### config.mk
export PLATFORM = asap7
export DESIGN_NAME = rvfi_csr_shadow_check_flat
export DESIGN_NICKNAME = d
export VERILOG_FILES = /design/src/rtl/rvfi_csr_check_pkg.sv /design/src/rtl/rvfi_csr_shadow_check_if.sv /design/src/rtl/rvfi_csr_shadow_lane.sv /design/src/rtl/rvfi_csr_shadow_check.sv /design/src/flat_wrapper.sv
export SDC_FILE = /design/constraint.sdc
export NUM_CORES = 1
export LEC_CHECK = 0
export ABC_CLOCK_PERIOD_IN_PS = 620
export BUFFER_PORTS_ARGS = -buffer_cell BUFx4_ASAP7_75t_R
export CAP_MARGIN = 20
export CORE_MARGIN = 1
export CORE_UTILIZATION = 50
export CORNER = WC
export DETAILED_ROUTE_END_ITERATION = 10
export HOLD_SLACK_MARGIN = 3.0
export PLACE_DENSITY_LB_ADDON = 0.3
export SYNTH_ARGS = -nofsm -noshare
export SYNTH_HDL_FRONTEND = slang
export SYNTH_SLANG_ARGS = --single-unit
### constraint.sdc
# times in ps, capacitances in fF
create_clock -name clock -period 620 [get_ports clock]
set_input_delay 124 -clock clock [delete_from_list [all_inputs] [get_ports clock]]
set_output_delay 124 -clock clock [all_outputs]
set_load 2 [all_outputs]
### src/rtl/rvfi_csr_check_pkg.sv
// Shared types for the RVFI CSR shadow checker: FSM states, error causes,
// and the channel index used to report where the first error happened.
package rvfi_csr_check_pkg;

    typedef enum logic [1:0] {
        IDLE  = 2'd0,
        TRACK = 2'd1,
        FAIL  = 2'd2
    } state_t;

    typedef enum logic [1:0] {
        ERR_NONE  = 2'd0,
        ERR_DATA  = 2'd1,
        ERR_ORDER = 2'd2,
        ERR_WTRAP = 2'd3
    } err_code_t;

    typedef logic [1:0] chan_t;

endpackage

### src/rtl/rvfi_csr_shadow_check_if.sv
// RVFI retirement bundle restricted to the fields the CSR shadow checker observes.
interface rvfi_csr_shadow_check_if #(
    parameter int XLEN   = 32,
    parameter int NRET   = 1,
    parameter int ORDERW = 64
);
    logic [NRET-1:0]        rvfi_valid;
    logic [NRET*ORDERW-1:0] rvfi_order;
    logic [NRET-1:0]        rvfi_trap;
    logic [NRET*XLEN-1:0]   rvfi_csr_rmask;
    logic [NRET*XLEN-1:0]   rvfi_csr_wmask;
    logic [NRET*XLEN-1:0]   rvfi_csr_rdata;
    logic [NRET*XLEN-1:0]   rvfi_csr_wdata;

    modport master (
        output rvfi_valid, rvfi_order, rvfi_trap,
        output rvfi_csr_rmask, rvfi_csr_wmask, rvfi_csr_rdata, rvfi_csr_wdata
    );

    modport slave (
        input rvfi_valid, rvfi_order, rvfi_trap,
        input rvfi_csr_rmask, rvfi_csr_wmask, rvfi_csr_rdata, rvfi_csr_wdata
    );
endinterface

### src/rtl/rvfi_csr_shadow_lane.sv
// One retirement channel: order/trap/data checks against the incoming shadow,
// then the shadow/known/expected_order values handed to the next channel.
module rvfi_csr_shadow_lane
    import rvfi_csr_check_pkg::*;
#(
    parameter int XLEN   = 32,
    parameter int ORDERW = 64
) (
    input  logic              valid,
    input  logic              trap,
    input  logic              gap,
    input  logic              prev_seed,
    input  logic [ORDERW-1:0] order,
    input  logic [ORDERW-1:0] prev_exp,
    input  logic [XLEN-1:0]   rmask,
    input  logic [XLEN-1:0]   wmask,
    input  logic [XLEN-1:0]   rdata,
    input  logic [XLEN-1:0]   wdata,
    input  logic [XLEN-1:0]   prev_shadow,
    input  logic [XLEN-1:0]   prev_known,
    output logic [XLEN-1:0]   next_shadow,
    output logic [XLEN-1:0]   next_known,
    output logic [ORDERW-1:0] next_exp,
    output logic              next_seed,
    output err_code_t         code
);
    logic              active;
    logic [ORDERW-1:0] eff_exp;
    logic              order_err;
    logic              trap_err;
    logic              data_err;

    always_comb begin
        active    = valid && !trap;
        // The first valid channel after reset defines where the order sequence starts.
        eff_exp   = prev_seed ? order : prev_exp;
        order_err = valid && (gap || (order != eff_exp));
        trap_err  = valid && trap && (|wmask);
        data_err  = active && (|(rmask & prev_known & (rdata ^ prev_shadow)));

        code = ERR_NONE;
        if (order_err)     code = ERR_ORDER;
        else if (trap_err) code = ERR_WTRAP;
        else if (data_err) code = ERR_DATA;

        next_shadow = prev_shadow;
        next_known  = prev_known;
        if (active) begin
            next_shadow = (wmask & wdata) | (rmask & ~wmask & rdata) | (~(rmask | wmask) & prev_shadow);
            next_known  = prev_known | rmask | wmask;
        end

        next_exp  = valid ? (eff_exp + ORDERW'(1)) : prev_exp;
        next_seed = prev_seed && !valid;
    end
endmodule

### src/rtl/rvfi_csr_shadow_check.sv
// Tracks one CSR through RVFI retirements and latches the first inconsistency
// (data mismatch, order gap, write-on-trap) seen across the retirement channels.
module rvfi_csr_shadow_check
    import rvfi_csr_check_pkg::*;
#(
    parameter int XLEN   = 32,
    parameter int NRET   = 1,
    parameter int ORDERW = 64
) (
    input  logic                     clock,
    input  logic                     reset,
    input  logic                     check,
    rvfi_csr_shadow_check_if.slave   rv,
    output logic                     err,
    output logic [1:0]               err_code,
    output logic [1:0]               err_chan,
    output logic [31:0]              retired
);
    state_t            state, state_n;
    logic [XLEN-1:0]   shadow, shadow_n;
    logic [XLEN-1:0]   known, known_n;
    logic [ORDERW-1:0] expected_order, exp_n;
    logic              err_q, err_n;
    err_code_t         code_q, code_n;
    chan_t             chan_q, chan_n;
    logic [31:0]       retired_q, retired_n;

    logic [XLEN-1:0]   shadow_c [NRET+1];
    logic [XLEN-1:0]   known_c  [NRET+1];
    logic [ORDERW-1:0] exp_c    [NRET+1];
    logic              seed_c   [NRET+1];
    err_code_t         lane_code [NRET];
    logic [NRET-1:0]   gap;

    logic              hole;
    logic [2:0]        cnt;
    logic [32:0]       sum;
    logic              hit;
    err_code_t         hit_code;
    chan_t             hit_chan;

    assign shadow_c[0] = shadow;
    assign known_c[0]  = known;
    assign exp_c[0]    = expected_order;
    assign seed_c[0]   = (state == IDLE);

    for (genvar i = 0; i < NRET; i++) begin : g_lane
        rvfi_csr_shadow_lane #(.XLEN(XLEN), .ORDERW(ORDERW)) u_lane (
            .valid       (rv.rvfi_valid[i]),
            .trap        (rv.rvfi_trap[i]),
            .gap         (gap[i]),
            .prev_seed   (seed_c[i]),
            .order       (rv.rvfi_order[i*ORDERW +: ORDERW]),
            .prev_exp    (exp_c[i]),
            .rmask       (rv.rvfi_csr_rmask[i*XLEN +: XLEN]),
            .wmask       (rv.rvfi_csr_wmask[i*XLEN +: XLEN]),
            .rdata       (rv.rvfi_csr_rdata[i*XLEN +: XLEN]),
            .wdata       (rv.rvfi_csr_wdata[i*XLEN +: XLEN]),
            .prev_shadow (shadow_c[i]),
            .prev_known  (known_c[i]),
            .next_shadow (shadow_c[i+1]),
            .next_known  (known_c[i+1]),
            .next_exp    (exp_c[i+1]),
            .next_seed   (seed_c[i+1]),
            .code        (lane_code[i])
        );
    end

    always_comb begin
        hole = 1'b0;
        gap  = '0;
        cnt  = '0;
        for (int i = 0; i < NRET; i++) begin
            gap[i] = rv.rvfi_valid[i] && hole;
            hole   = hole || !rv.rvfi_valid[i];
            cnt    = cnt + 3'(rv.rvfi_valid[i]);
        end
        sum       = {1'b0, retired_q} + 33'(cnt);
        retired_n = sum[32] ? 32'hFFFF_FFFF : sum[31:0];

        // Scan from the top down so the lowest erroring channel is what remains.
        hit      = 1'b0;
        hit_code = ERR_NONE;
        hit_chan = '0;
        for (int i = NRET - 1; i >= 0; i--) begin
            if (lane_code[i] != ERR_NONE) begin
                hit      = 1'b1;
                hit_code = lane_code[i];
                hit_chan = chan_t'(i);
            end
        end

        state_n  = state;
        shadow_n = shadow;
        known_n  = known;
        exp_n    = expected_order;
        err_n    = err_q;
        code_n   = code_q;
        chan_n   = chan_q;

        case (state)
            IDLE, TRACK: begin
                if (hit) begin
                    state_n = FAIL;
                    err_n   = 1'b1;
                    code_n  = hit_code;
                    chan_n  = hit_chan;
                end else begin
                    shadow_n = shadow_c[NRET];
                    known_n  = known_c[NRET];
                    exp_n    = exp_c[NRET];
                    if (!seed_c[NRET]) state_n = TRACK;
                end
            end
            FAIL: ;
            default: state_n = IDLE;
        endcase
    end

    always_ff @(posedge clock) begin
        if (!reset) begin
            state          <= IDLE;
            shadow         <= '0;
            known          <= '0;
            expected_order <= '0;
            err_q          <= 1'b0;
            code_q         <= ERR_NONE;
            chan_q         <= '0;
            retired_q      <= '0;
        end else begin
            state          <= state_n;
            shadow         <= shadow_n;
            known          <= known_n;
            expected_order <= exp_n;
            err_q          <= err_n;
            code_q         <= code_n;
            chan_q         <= chan_n;
            retired_q      <= retired_n;
        end
    end

    always_ff @(posedge clock) begin
        if (reset && check) assert (!err_q);
    end

    assign err      = err_q;
    assign err_code = code_q;
    assign err_chan = chan_q;
    assign retired  = retired_q;
endmodule
### src/flat_wrapper.sv
// flat-port wrapper written by rule: the top's interface ports become plain ports
module rvfi_csr_shadow_check_flat import rvfi_csr_check_pkg::*;
#(
    parameter int XLEN   = 32,
    parameter int NRET   = 1,
    parameter int ORDERW = 64
)
  (clock, reset, check, err, err_code, err_chan, retired, rv_rvfi_valid, rv_rvfi_order, rv_rvfi_trap, rv_rvfi_csr_rmask, rv_rvfi_csr_wmask, rv_rvfi_csr_rdata, rv_rvfi_csr_wdata);
  rvfi_csr_shadow_check_if #(.XLEN(XLEN), .NRET(NRET), .ORDERW(ORDERW)) rv_i ();
  input  logic clock;
  input  logic reset;
  input  logic check;
  output logic err;
  output logic [1:0] err_code;
  output logic [1:0] err_chan;
  output logic [31:0] retired;
  input wire logic [$bits(rv_i.rvfi_valid)-1:0] rv_rvfi_valid;
  input wire logic [$bits(rv_i.rvfi_order)-1:0] rv_rvfi_order;
  input wire logic [$bits(rv_i.rvfi_trap)-1:0] rv_rvfi_trap;
  input wire logic [$bits(rv_i.rvfi_csr_rmask)-1:0] rv_rvfi_csr_rmask;
  input wire logic [$bits(rv_i.rvfi_csr_wmask)-1:0] rv_rvfi_csr_wmask;
  input wire logic [$bits(rv_i.rvfi_csr_rdata)-1:0] rv_rvfi_csr_rdata;
  input wire logic [$bits(rv_i.rvfi_csr_wdata)-1:0] rv_rvfi_csr_wdata;
  assign rv_i.rvfi_valid = rv_rvfi_valid;
  assign rv_i.rvfi_order = rv_rvfi_order;
  assign rv_i.rvfi_trap = rv_rvfi_trap;
  assign rv_i.rvfi_csr_rmask = rv_rvfi_csr_rmask;
  assign rv_i.rvfi_csr_wmask = rv_rvfi_csr_wmask;
  assign rv_i.rvfi_csr_rdata = rv_rvfi_csr_rdata;
  assign rv_i.rvfi_csr_wdata = rv_rvfi_csr_wdata;
  rvfi_csr_shadow_check #(.XLEN(XLEN), .NRET(NRET), .ORDERW(ORDERW)) u_core (.clock(clock), .reset(reset), .check(check), .rv(rv_i), .err(err), .err_code(err_code), .err_chan(err_chan), .retired(retired));
endmodule
After elaboration in Yosys (flattened, before gate mapping):

Cells that the tools add are included.

* equality and inequality tests: 4
* reduce and logical (&&, ||, !) cells: 17
* shift operators: 0
* add/sub/neg operators: 2
* $mul: 0
* divide/modulo/power cells: 0
* order comparisons: 0
* bitwise operators: 16
* mux-type cells: 10

Operator list (number)
* $and A32 B32 Y32: 6
* $or A32 B32 Y32: 5
* $add A64 B1 Y64 const B: 1
* $mux W64: 1
* $ne A64 B64 Y1: 1
* $not A32 Y32: 2
* $reduce_or A32 Y1: 2
* $add A32 B1 Y33: 1
* $mux W32: 1
* $xor A32 B32 Y32: 1
* $mux W2: 5
* $logic_and A1 B1 Y1: 6
* $reduce_and A3 Y1: 2
* $pmux W2 S2: 1
* $reduce_and A2 Y1: 2
* $ne A3 B2 Y1 const B: 1
* $eq A2 B1 Y1 const B: 1
* $eq A2 B2 Y1 const B: 1
* $logic_not A1 Y1: 2
* $logic_not A2 Y1: 1
* $mux W1: 2
* $not A1 Y1: 2
* $reduce_bool A2 Y1: 1
* $reduce_or A2 Y1: 1

* memories kept: 0
* input bits: 197
* output and inout port bits: 37
* latch bits: 0
* word-level logic and storage cells: 56
* flip-flop bits (word level): 165
* memory bits (read-only): 0
* bits in writable memories: 0

Depth between registers and ports, before layout:

Gate-level depths: netlist (run 1).

* depth in word-level cells: 11
* depth in mapped cells: 13
* mapped depth without buffers: 8

Hierarchy:

A second synthesis (run 1) with hierarchy kept.

* cells, all modules: 1779
* area total of the unflattened synthesis: 205.491 µm²

Modules (own cells, without submodules)
* rvfi_csr_shadow_lane: seq. area each 0.000 µm², area an instance 114.599 µm², times used 1, cells each 1141
* rvfi_csr_shadow_check: seq. area each 48.114 µm², area an instance 90.892 µm², times used 1, cells each 638

Worst setup path before layout (run 1):

OpenSTA, ideal clock, no wires.

* kind: input port to flip-flop
* start: in rv_rvfi_valid
* end: reg u_core.retired_q[10], in the netlist u_core.retired[10]
* data required time: 591.7 ps
* data arrival time: 659.6 ps
* setup time: 28.3 ps
* cell stages on the path: 11
* path slack: -67.9 ps
* buffers on the path: 4
* path through: BUFx6f INVx2 OR5x2 OR5x2 OR5x1 BUFx6f NOR2x1 AND4x1 BUFx2 BUFx3 OA21x2

* longest elaborated chain between the ends: 2

Ends and longest elaborated chain
* from (decl): RTL line flat_wrapper.sv:17 `input wire logic [$bits(rv_i.rvfi_valid)-1:0] rv_rvfi_valid;`
* $add A32 B1 Y33: RTL line rvfi_csr_shadow_check.sv:78 `sum = {1'b0, retired_q} + 33'(cnt);`
* $mux W32: RTL line rvfi_csr_shadow_check.sv:79 `retired_n = sum[32] ? 32'hFFFF_FFFF : sum[31:0];`
* to (signal assigned): RTL line rvfi_csr_shadow_check.sv:138 `retired_q <= retired_n;`
* to (decl): RTL line rvfi_csr_shadow_check.sv:26 `logic [31:0] retired_q, retired_n;`

Every way passes these cells.
A chain may end at the register's enable or synchronous reset.

Worst setup path in the final report (run 1):

* start: reg u_core.state[1]
* end: reg u_core.expected_order[46]

* longest elaborated chain between the ends: 9
* elaborated cells between the ends (all ways): 12
* those cells by class: 1 x add/sub; 2 x eq/ne; 3 x mux; 1 x bitwise; 5 x reduce/logical

Ends and longest elaborated chain
* from (decl): RTL line rvfi_csr_shadow_check.sv:19 `state_t state, state_n;`
* from (signal assigned): RTL line rvfi_csr_shadow_check.sv:131 `state <= state_n;`
* parallel branches: the longest is 9 deep, another holds $add A64 B1 Y64
* to (signal assigned): RTL line rvfi_csr_shadow_check.sv:134 `expected_order <= exp_n;`
* to (decl): RTL line rvfi_csr_shadow_check.sv:22 `logic [ORDERW-1:0] expected_order, exp_n;`

Parallel ways; which one is timed is not known.

==> impl_results.md, run 1 <==
* Status: finished, violations left
* Failing checks: negative setup slack
* Clock buffer count from CTS at 17
* Buffers on Ports at 230
* Synth Instances at 1,514
* WL M4 at 727 microns
* Sequential area share after synthesis at 26.5%
* WP data arrival at 747 ps
* Post-route cell area at 231 sq um
* Post-synth cell types at 43
* Clk Latency, worst-skew pair at roughly 130 ps
* Worst-path fanout max at 8
* Mapped Avg Cell Area at 0.120 sq um
* Initial Utilization at just over 50%
* Fraction of the cycle the final worst path needs at 103%
* Critical Path RT at around 730 ps
* Fill count at about 1,800
* Clk slew on worst S/H paths at between 20 and 30 ps
* Total die area at 443 sq um
* Final setup margin at -19.7 ps
* Reg2reg end: u_core.expected_order[46]$_SDFFE_PN0P_
* WL/cell at roughly 2.5 microns
* Crit start category: flip-flop
* Root Driver: BUFx4
* Final Max Slew Viols at 0
* Final core occ at 64.4%
* CP startpoint: u_core.state[1]$_SDFFE_PN0P_
* Simple-gate share of the synthesized area at 26.1%
* Final GP Congestion at 0.628
* Io pins at 234
* Top cells by area in the synthesized netlist: DFFHQNx1, OA21x2, NOR2x1
* H-tree Lvls at 4
* Top-count cell post-synth: OA21x2
* Post-DP HPWL at around 4 mm
* Area share of fa/ha/maj cells after synthesis at 0%
* Final WL at 5.08 mm
* RSZ-0062 raised after global routing: yes
* Pwr dens at about 3700 mW/mm^2
* DR vias at 16,184
* Vias in the first global route at approximately 15,000
* Fmax at 1560 MHz
* Routed length on M2 at approximately 1.7 mm
* DRC violations left at 0
* Setup Skew at 9.45 ps
* Final non-filler cell total at between 2,000 and 2,500
* Antenna viol nets, final at 0
* Synth Register Bits at 165
* Static leakage at approximately 3200 nW
* First-pass GRT wire length at 7.55 mm
* Total track usage at 13.6%
* Final hold vios at 0
* Largest net degree at the start of global routing at 56
* Worst-margin pin slew at 278 ps
* Xor/xnor share of the synthesized area at about 6.5%
* Type of the worst min-delay path: primary input to flip-flop
* Die H at 21.1 microns
* Core Box Area at 359 sq um
* Post-synth ARST share at 0%
* Minimum clock period after layout at 640 ps
* Clock Sinks at 165
* Primary FF master, synth: DFFHQNx1
* Synth Cell Area at 181 sq um
* Drt first pass iters at 4
* Inst Count DP at 1,993
* ANT cells at 0
* Synth area leader: DFFHQNx1
* Relative slew slack at between 10% and 20%
* First-iteration detailed-routing DRC count at 334
* Synth cell count leaders: OA21x2, DFFHQNx1, INVx1
* Critical path class: flip-flop to flip-flop
* RR Startpoint: u_core.state[1]$_SDFFE_PN0P_
* Gr ovfl total at 0
* Area share of the largest cell type after synthesis at about a quarter
* CTS Buffer Depth at 2
* VDD IR max at 1760 uV
* R2R Setup Slk at -20 ps
* Synthesized-area fraction occupied by ao, oa, aoi and oai cells at roughly 32%
* Area growth syn-to-layout at 27.4%
* Nets at 2,103
* Rows at 70
* Routed length on M3 at 2.49 mm
* Critical path capture point type: flip-flop
* Hold Buf Count CTS at 0
* Synthesis Warnings at 1
* Capture point of the worst path: u_core.expected_order[46]$_SDFFE_PN0P_
* Max-cap violations at 0
* Final setup viols at 19
* Placed Area at roughly 220 sq um
* CTS tree: built
* DP Worst Slack at -61.5 ps
* Share of layout cells above drive strength 1 at between 50% and 60%
* Die boundary width at 21.1 microns
* Reg2Reg Depth at 11
* Total power at 0.860 mW
* Via/cell ratio at 7.86
* Largest family of logic cells by synthesized area: compound AO/OA/AOI/OAI gates
-- sequential cells by signal (all words and copies together) (netlist names) --
| signal | count |
|---|---|
| u_core.known | 32 |
| u_core.err_code | 2 |
| u_core.expected_order | 64 |
| u_core.retired | 32 |
| u_core.shadow | 32 |
| u_core.err | 1 |
| u_core.state | 2 |
-- final cells by class --
type	instances	area, sq um	area share [%]
multi-input combinational	1075	120	51.8
timing repair buffer	484	45.8	19.8
sequential	165	48.2	20.8
clock inverter	9	1.56	0.675
tap	140	4.08	1.77
tie	2	0.0875	0.0378
inverter	161	7.16	3.10
clock buffer	22	4.59	1.99
-- through the flow --
step	hold slack, ps	setup TNS, ps
2_1_floorplan	91.7	-412
3_3_place_gp	92.8	-5502
3_5_place_dp	95.5	-5654
4_1_cts	67.3	-1.88
5_1_grt	64.0	-271
6_report	70.9	-136
-- how the worst min path moves through the flow --
stage,endpoint,startpoint,cells past startpoint
floorplan,u_core.expected_order[50]$_SDFFE_PN0P_,u_core.expected_order[50]$_SDFFE_PN0P_,1
global placement,u_core.err_code[1]$_SDFFE_PN0P_,u_core.err_code[1]$_SDFFE_PN0P_,3
detailed placement,u_core.err_code[1]$_SDFFE_PN0P_,u_core.err_code[1]$_SDFFE_PN0P_,3
CTS,u_core.retired[26]$_SDFF_PN0_,reset,2
global route,u_core.retired[26]$_SDFF_PN0_,reset,2
finish,u_core.retired[18]$_SDFF_PN0_,reset,2
-- kinds of logic after synthesis --
kind of cell,Yosys count
other cells,1
flops,165
compound gates,493
xor+xnor,73
buf+inv,273
simple gates,509
-- cell usage in the layout, fill, tap and decap left out, drive strengths merged, types with 31 or more instances in the layout --
master,count
BUF,506
OA21,167
INV,167
DFFHQN,165
NOR2,118
NAND2,73
OA211,72
AO21,70
AND2,65
AND3,61
OR3,56
AND4,48
XOR2,42
XNOR2,31
-- critical path, cell delays in order (launching register included) --
cell and delay [ps]:
DFFHQNx3 146, BUFx6f 53, BUFx6f 29, AOI21x1 23
OA222x2 60, AND4x1 56, AND3x4 58, BUFx6f 37
AND3x1 45, AND2x2 33, OA211x2 37, OA21x2 31
-- where the power goes --
part / internal, mW / leakage (nW) / switching, mW
combinational: 0.171 / 2660 / 0.145
sequential: 0.282 / 434 / 0.0251
clock: 0.129 / 111 / 0.106
-- layer usage --
layer / share of wire [%] / global-route usage, % / vias up
M1: - / - / 6164
M2: 33 / 29.7 / 8556
M3: 49 / 27.8 / 1279
M4: 14 / 5.31 / 185
M5: 3.2 / 3.13 / 0
M6: 0 / 0 / 0
M7: 0 / 0 / -
-- timing repair --
item,CTS,global route
resized for setup,27,36
cloned,1,3
endpoints found under the setup margin,26,52
setup buffers,8,22
pin swaps,9,53
Note: power is estimated with default switching activity, not from simulation.
==> inputs of run 2 (changes only) <==
Settings changed: PLACE_DENSITY set to 0.76, PLACE_DENSITY_LB_ADDON 0.3 to unset.
==> run 2 against run 1 <==
  * The flow still finishes with violations (negative setup slack)
  * Clock power down 6%
  * Critical endpoint unchanged
  * Sequential power about the same
  * Global-route usage barely moved
  * Combinational power barely moved
  * Final cell count down 0.49%
  * Via count is essentially flat
  * Sequential cell count unchanged
==> impl_results.md, run 2 (same netlist as run 1, synthesis figures left out) <==
* Fmax at 1590 MHz (was 1560 MHz)
* Static leakage at 3210 nW (about the same)
* RSZ-0062 raised after global routing: yes (unchanged)
* Vias in the first global route at 14,674 (was 14,690)
* DR vias at 16,177 (was 16,184)
* Max reg flops at 64 (unchanged)
* Drt first pass iters at 5 (was 4)
* NetSw at 0.280 mW (was 0.276 mW)
* Routed length on M3 at 2.48 mm (was 2.49 mm)
* Hold Buf Count CTS at 0 (unchanged)
* Minimum clock period after layout at 629 ps (was 640 ps)
* Buffers on Ports at 230 (unchanged)
* DRC violations left at 0 (unchanged)
* WL/cell at 2.48 microns (was 2.47 microns)
* Reg2reg end: u_core.expected_order[46]$_SDFFE_PN0P_ (unchanged)
* Root Driver: BUFx4 (unchanged)
* Total track usage at 13.5% (was 13.6%)
* Most frequent cells in the layout: BUFx4, BUFx2, OA21x2 (unchanged)
* Total die area at 443 sq um (unchanged)
* Fraction of the cycle the final worst path needs at 101% (was 103%)
* Antenna viol nets, final at 0 (unchanged)
* First-iteration detailed-routing DRC count at 404 (was 334)
* Commonest non-fill, non-tap cell in the layout: BUFx4 (unchanged)
* Worst-margin pin slew at 235 ps (was 278 ps)
* Gr ovfl total at 0 (unchanged)
* Area growth syn-to-layout at 27.2% (was 27.4%)
* Failing checks: negative setup slack (unchanged)
* Post-DP HPWL at 3.95 mm (was 3.96 mm)
* WL M4 at 759 microns (was 727 microns)
* Max-cap violations at 0 (unchanged)
* Hold Path Stages at 2 (unchanged)
* Final setup margin at -8.84 ps (was -19.7 ps)
* WP data arrival at 736 ps (was 747 ps)
* Relative slew slack at 26.6% (was 13.2%)
* Clock power share at 26.1% (was 27.3%)
* Critical path class: flip-flop to flip-flop (unchanged)
* Pwr dens at 3660 mW/mm^2 (was 3720 mW/mm^2)
* CTS tree: built (unchanged)
* Combinational share of power at 37.5% (was 36.9%)
* Initial Utilization at 50.5% (unchanged)
* Final Max Slew Viols at 0 (unchanged)
* CTS Buffer Depth at 2 (unchanged)
* Final core occ at 64.3% (was 64.4%)
* Setup Skew at 9.68 ps (was 9.45 ps)
* Sequential share of power at 36.3% (was 35.7%)
* Register bank with the most flops: u_core.expected_order (unchanged)
* Critical path capture point type: flip-flop (unchanged)
* Routed length on M2 at 1.67 mm (was 1.69 mm)
* Rows at 70 (unchanged)
* Die boundary width at 21.1 microns (unchanged)
* Total power at 0.845 mW (was 0.860 mW)
* Internal power at 0.562 mW (was 0.581 mW)
* Critical Path RT at 727 ps (was 728 ps)
* Via/cell ratio at 7.90 (was 7.86)
* Clock buffer count from CTS at 17 (unchanged)
* Io pins at 234 (unchanged)
* Final GP Congestion at 0.634 (was 0.628)
* First-pass GRT wire length at 7.52 mm (was 7.55 mm)
* Nets at 2,092 (was 2,103)
* Largest net degree at the start of global routing at 62 (was 56)
* Clk Latency, worst-skew pair at 131 ps (about the same)
* Final hold vios at 0 (unchanged)
* RR Startpoint: u_core.state[0]$_SDFFE_PN0P_ (was u_core.state[1]$_SDFFE_PN0P_)
* Worst-path fanout max at 6 (was 8)
* Final WL at 5.08 mm (about the same)
* H-tree Lvls at 4 (unchanged)
* Share of layout cells above drive strength 1 at 51.6% (was 51.8%)
* Crit start category: flip-flop (unchanged)
* Die H at 21.1 microns (unchanged)
* VDD IR max at 1460 uV (was 1760 uV)
* Final setup viols at 6 (was 19)
* Hold Startpoint: reset (unchanged)
* Clock Sinks at 165 (unchanged)
* Core Box Area at 359 sq um (unchanged)
* Switching Share at 33.2% (was 32.1%)
* Type of the worst min-delay path: primary input to flip-flop (unchanged)
* Status: finished, violations left (unchanged)
* Reg2Reg Depth at 12 (was 11)
* Worst Hold End: u_core.retired[29]$_SDFF_PN0_ (was u_core.retired[18]$_SDFF_PN0_)
* R2R Setup Slk at -9 ps (was -20 ps)
* Clk slew on worst S/H paths at 30 ps (was 29 ps)
* ANT cells at 0 (unchanged)
-- run 2: what timing repair did --
item / CTS / global route
gates cloned: 0 / 4
gates resized for setup: 11 / 60
setup buffers: 3 / 20
pin swaps: 4 / 36
endpoints found under the setup margin: 28 / 33
-- run 2: how the worst max path moves through the flow --
stage / from / end / slack [ps] / depth (start not counted)
floorplan: rv_rvfi_valid / u_core.retired[30]$_SDFF_PN0_ / -37 / 10
global placement: rv_rvfi_csr_wmask[4] / u_core.expected_order[27]$_SDFFE_PN0P_ / -77 / 10
detailed placement: rv_rvfi_csr_wmask[4] / u_core.expected_order[27]$_SDFFE_PN0P_ / -79 / 10
CTS: u_core.state[1]$_SDFFE_PN0P_ / u_core.expected_order[46]$_SDFFE_PN0P_ / -5 / 10
global route: u_core.state[0]$_SDFFE_PN0P_ / u_core.expected_order[50]$_SDFFE_PN0P_ / -15 / 11
finish: u_core.state[0]$_SDFFE_PN0P_ / u_core.expected_order[46]$_SDFFE_PN0P_ / -9 / 12
-- run 2: area by class of cell --
class                   count  area, sq um
clock buffers              20         3.81
clock inverters            12         2.33
fillers                  1821          128
inverters                 161         7.13
multi-input cells        1075          120
flip-flops and latches    165         48.2
well taps                 140         4.08
tie cells                   2       0.0875
repair buffers            473         45.7
-- run 2: stage by stage --
stage	setup slack (ps)	hold slack [ps]	instances	TNS (ps)	area (sq um)
6_report	-8.84	72.2	2048	-29.7	231
5_1_grt	-15.5	62.6	2048	-114	231
4_1_cts	-4.71	69.8	2024	-17.3	226
3_5_place_dp	-79.1	95.1	1989	-6417	219
3_3_place_gp	-76.5	93.5	1989	-6140	219
2_1_floorplan	-37.2	91.7	1515	-412	182
-- run 2: worst max-delay path, cell delays in order, from the launching register on --
cell	delay (ps)
DFFHQNx3	127
BUFx6f	46
BUFx6f	30
NAND2x2	25
BUFx6f	32
AO21x1	39
AND4x1	63
AND3x4	58
BUFx6f	36
AND3x1	43
AND2x2	35
OA211x2	37
OA21x2	31
-- run 2: layer usage --
layer | track usage [%] | vias to the layer above
M4 | 5.42 | 190
M7 | 0 | -
M3 | 27.5 | 1334
M1 | - | 6144
M6 | 0 | 0
M2 | 29.5 | 8507
M5 | 3.42 | 2
-- run 2: power by group through the flow --
stage | combinational (mW) | sequential (mW) | clock (mW)
final | 0.317 | 0.307 | 0.221
after global routing | 0.327 | 0.308 | 0.229
after CTS | 0.299 | 0.307 | 0.221
after detailed placement | 0.296 | 0.315 | 0
after global placement | 0.293 | 0.315 | 0
after floorplan | 0.213 | 0.312 | 0
==> inputs of run 3 (changes only) <==
Settings changed: CAP_MARGIN 20 to unset, CORE_ASPECT_RATIO set to 0.75.
==> run 3 against run 2 <==
  * Clock skew increased by 0.84 ps
  * First-iteration DRC count up 23%
  * Maximum frequency decreased by 0.62%
  * Critical endpoint is now u_core.expected_order[50]$_SDFFE_PN0P_
  * The flow still finishes with violations (negative setup slack)
  * Largest power group unchanged
  * Utilization is 0.92 points higher
  * Wire length is 3.6% higher
  * Clock-buffer cell count grew 1
==> impl_results.md, run 3 (same netlist as run 1, synthesis figures left out) <==
* Clock Sinks at 165 (unchanged)
* Final setup viols at 5 (was 6)
* Storage cell area at 48.2 sq um (unchanged)
* Critical path capture point type: flip-flop (unchanged)
* Final hold vios at 0 (unchanged)
* Setup TNS at -44.3 ps (was -29.7 ps)
* Setup Skew at 10.5 ps (was 9.68 ps)
* Initial Utilization at 51.1% (was 50.5%)
* Rows at 60 (was 70)
* Final setup margin at -12.8 ps (was -8.84 ps)
* Fill count at 1,817 (was 1,821)
* Pwr dens at 4010 mW/mm^2 (was 3660 mW/mm^2)
* Total die area at 444 sq um (was 443 sq um)
* Clk Latency, worst-skew pair at 117 ps (was 131 ps)
* Final non-filler cell total at 2,020 (was 2,048)
* CTS Buffer Depth at 2 (unchanged)
* Register bank with the most flops: u_core.expected_order (unchanged)
* Crit start category: flip-flop (unchanged)
* Clock buffer count from CTS at 17 (unchanged)
* Final GP Congestion at 0.636 (was 0.634)
* H-tree Lvls at 4 (unchanged)
* Inst Count DP at 1,957 (was 1,989)
* Post-DP HPWL at 4.08 mm (was 3.95 mm)
* Final Max Slew Viols at 0 (unchanged)
* Critical path class: flip-flop to flip-flop (unchanged)
* Relative slew slack at 32.7% (was 26.6%)
* Drt first pass iters at 5 (unchanged)
* CTS tree: built (unchanged)
* Share of layout cells above drive strength 1 at 51.3% (was 51.6%)
* Die boundary width at 24.0 microns (was 21.1 microns)
* Die H at 18.5 microns (was 21.1 microns)
* Failing checks: negative setup slack (unchanged)
* First-pass GRT wire length at 7.87 mm (was 7.52 mm)
* Final WL at 5.26 mm (was 5.08 mm)
* Type of the worst min-delay path: primary input to flip-flop (unchanged)
* Via/cell ratio at 8.06 (was 7.90)
* Gr ovfl total at 0 (unchanged)
* Nets at 2,084 (was 2,092)
* Area of the multi-input gates at 120 sq um (about the same)
* Root Driver: BUFx8 (was BUFx4)
* Clk slew on worst S/H paths at 22 ps (was 30 ps)
* WL/cell at 2.61 microns (was 2.48 microns)
* Vias in the first global route at 14,771 (was 14,674)
* Most frequent cells in the layout: BUFx4, BUFx2, OA21x2 (unchanged)
* Total track usage at 14.0% (was 13.5%)
* RSZ-0062 raised after global routing: yes (unchanged)
* Fraction of the cycle the final worst path needs at 102% (was 101%)
* Core Box Area at 355 sq um (was 359 sq um)
* VDD IR max at 3710 uV (was 1460 uV)
* ANT cells at 0 (unchanged)
* Hold Buf Count CTS at 0 (unchanged)
* Max-cap violations at 0 (unchanged)
* Largest net degree at the start of global routing at 64 (was 62)
* Worst-margin pin slew at 215 ps (was 235 ps)
* Minimum clock period after layout at 633 ps (was 629 ps)
* Commonest non-fill, non-tap cell in the layout: BUFx4 (unchanged)
* Static leakage at 3240 nW (was 3210 nW)
* DRC violations left at 0 (unchanged)
* Max reg flops at 64 (unchanged)
* Io pins at 234 (unchanged)
* Critical Path RT at 702 ps (was 727 ps)
* DR vias at 16,282 (was 16,177)
* Fmax at 1580 MHz (was 1590 MHz)
* First-iteration detailed-routing DRC count at 495 (was 404)
* Antenna viol nets, final at 0 (unchanged)
* WP data arrival at 715 ps (was 736 ps)
* Buffers on Ports at 230 (unchanged)
* Worst-path fanout max at 7 (was 6)
* Area growth syn-to-layout at 27.6% (was 27.2%)
* Status: finished, violations left (unchanged)
-- run 3: layer usage --
metal / track usage, % / up-vias / routed length [microns]
M7: 0 / - / 0
M3: 24.3 / 1374 / 2230
M2: 33.3 / 8553 / 1910
M4: 6.64 / 225 / 859
M5: 4.64 / 4 / 266
M6: 0 / 0 / 2
M1: - / 6126 / -
-- run 3: worst paths after layout --
check	slack (ps)	to	cells after the start	from
min	93	u_core.known[20]$_SDFFE_PN0P_	3	rv_rvfi_csr_rmask[20]
max reg2reg	-13	u_core.expected_order[50]$_SDFFE_PN0P_	11	u_core.state[1]$_SDFFE_PN0P_
max	-13	u_core.expected_order[50]$_SDFFE_PN0P_	11	u_core.state[1]$_SDFFE_PN0P_
min reg2reg	93	u_core.err_code[1]$_SDFFE_PN0P_	3	u_core.err_code[1]$_SDFFE_PN0P_
-- run 3: repair_timing --
| action | 4_1_cts | 5_1_grt |
|---|---|---|
| pin swaps | 2 | 36 |
| setup endpoints to repair | 21 | 26 |
| setup buffers | 11 | 14 |
| gates resized for setup | 28 | 32 |
| cloned | 4 | 2 |
-- run 3: final cells by class --
| cell class | count | area share, % |
|---|---|---|
| multi-input cells | 1075 | 51.6 |
| tie cells | 2 | 0.0378 |
| inverters | 161 | 3.08 |
| flip-flops and latches | 165 | 20.8 |
| clock buffers | 21 | 2.69 |
| clock inverters | 11 | 0.989 |
| well taps | 120 | 1.51 |
| repair buffers | 465 | 19.3 |
-- run 3: power by group --
group	internal [mW]	total (mW)	switching, mW
Sequential	0.283	0.308	0.0245
Clock	0.179	0.302	0.123
Combinational	0.169	0.319	0.147
Total	0.631	0.928	0.294
-- run 3: worst max-delay path, cell delays in order (launching register included) --
cell      delay (ps)
DFFHQNx3          96
BUFx12f           37
BUFx6f            29
AND2x4            36
BUFx2             52
AO21x1            47
AND3x1            53
AND5x1            71
AND3x1            43
XNOR2x2           53
AO32x1            49
AOI221x1          27
-- run 3: stage by stage --
step / instance area, sq um / power, mW / setup slack [ps] / hold slack [ps] / util, %
6_report: 232 / 0.928 / -12.8 / 92.9 / 65.2
5_1_grt: 232 / 0.948 / -14.2 / 87.1 / 65.2
4_1_cts: 229 / 0.918 / 1.23 / 88.7 / 64.4
3_5_place_dp: 217 / 0.612 / -56.4 / 94.3 / 61.2
3_3_place_gp: 217 / 0.609 / -55.7 / 93.1 / 61.2
2_1_floorplan: 182 / 0.525 / -37.2 / 91.7 / -
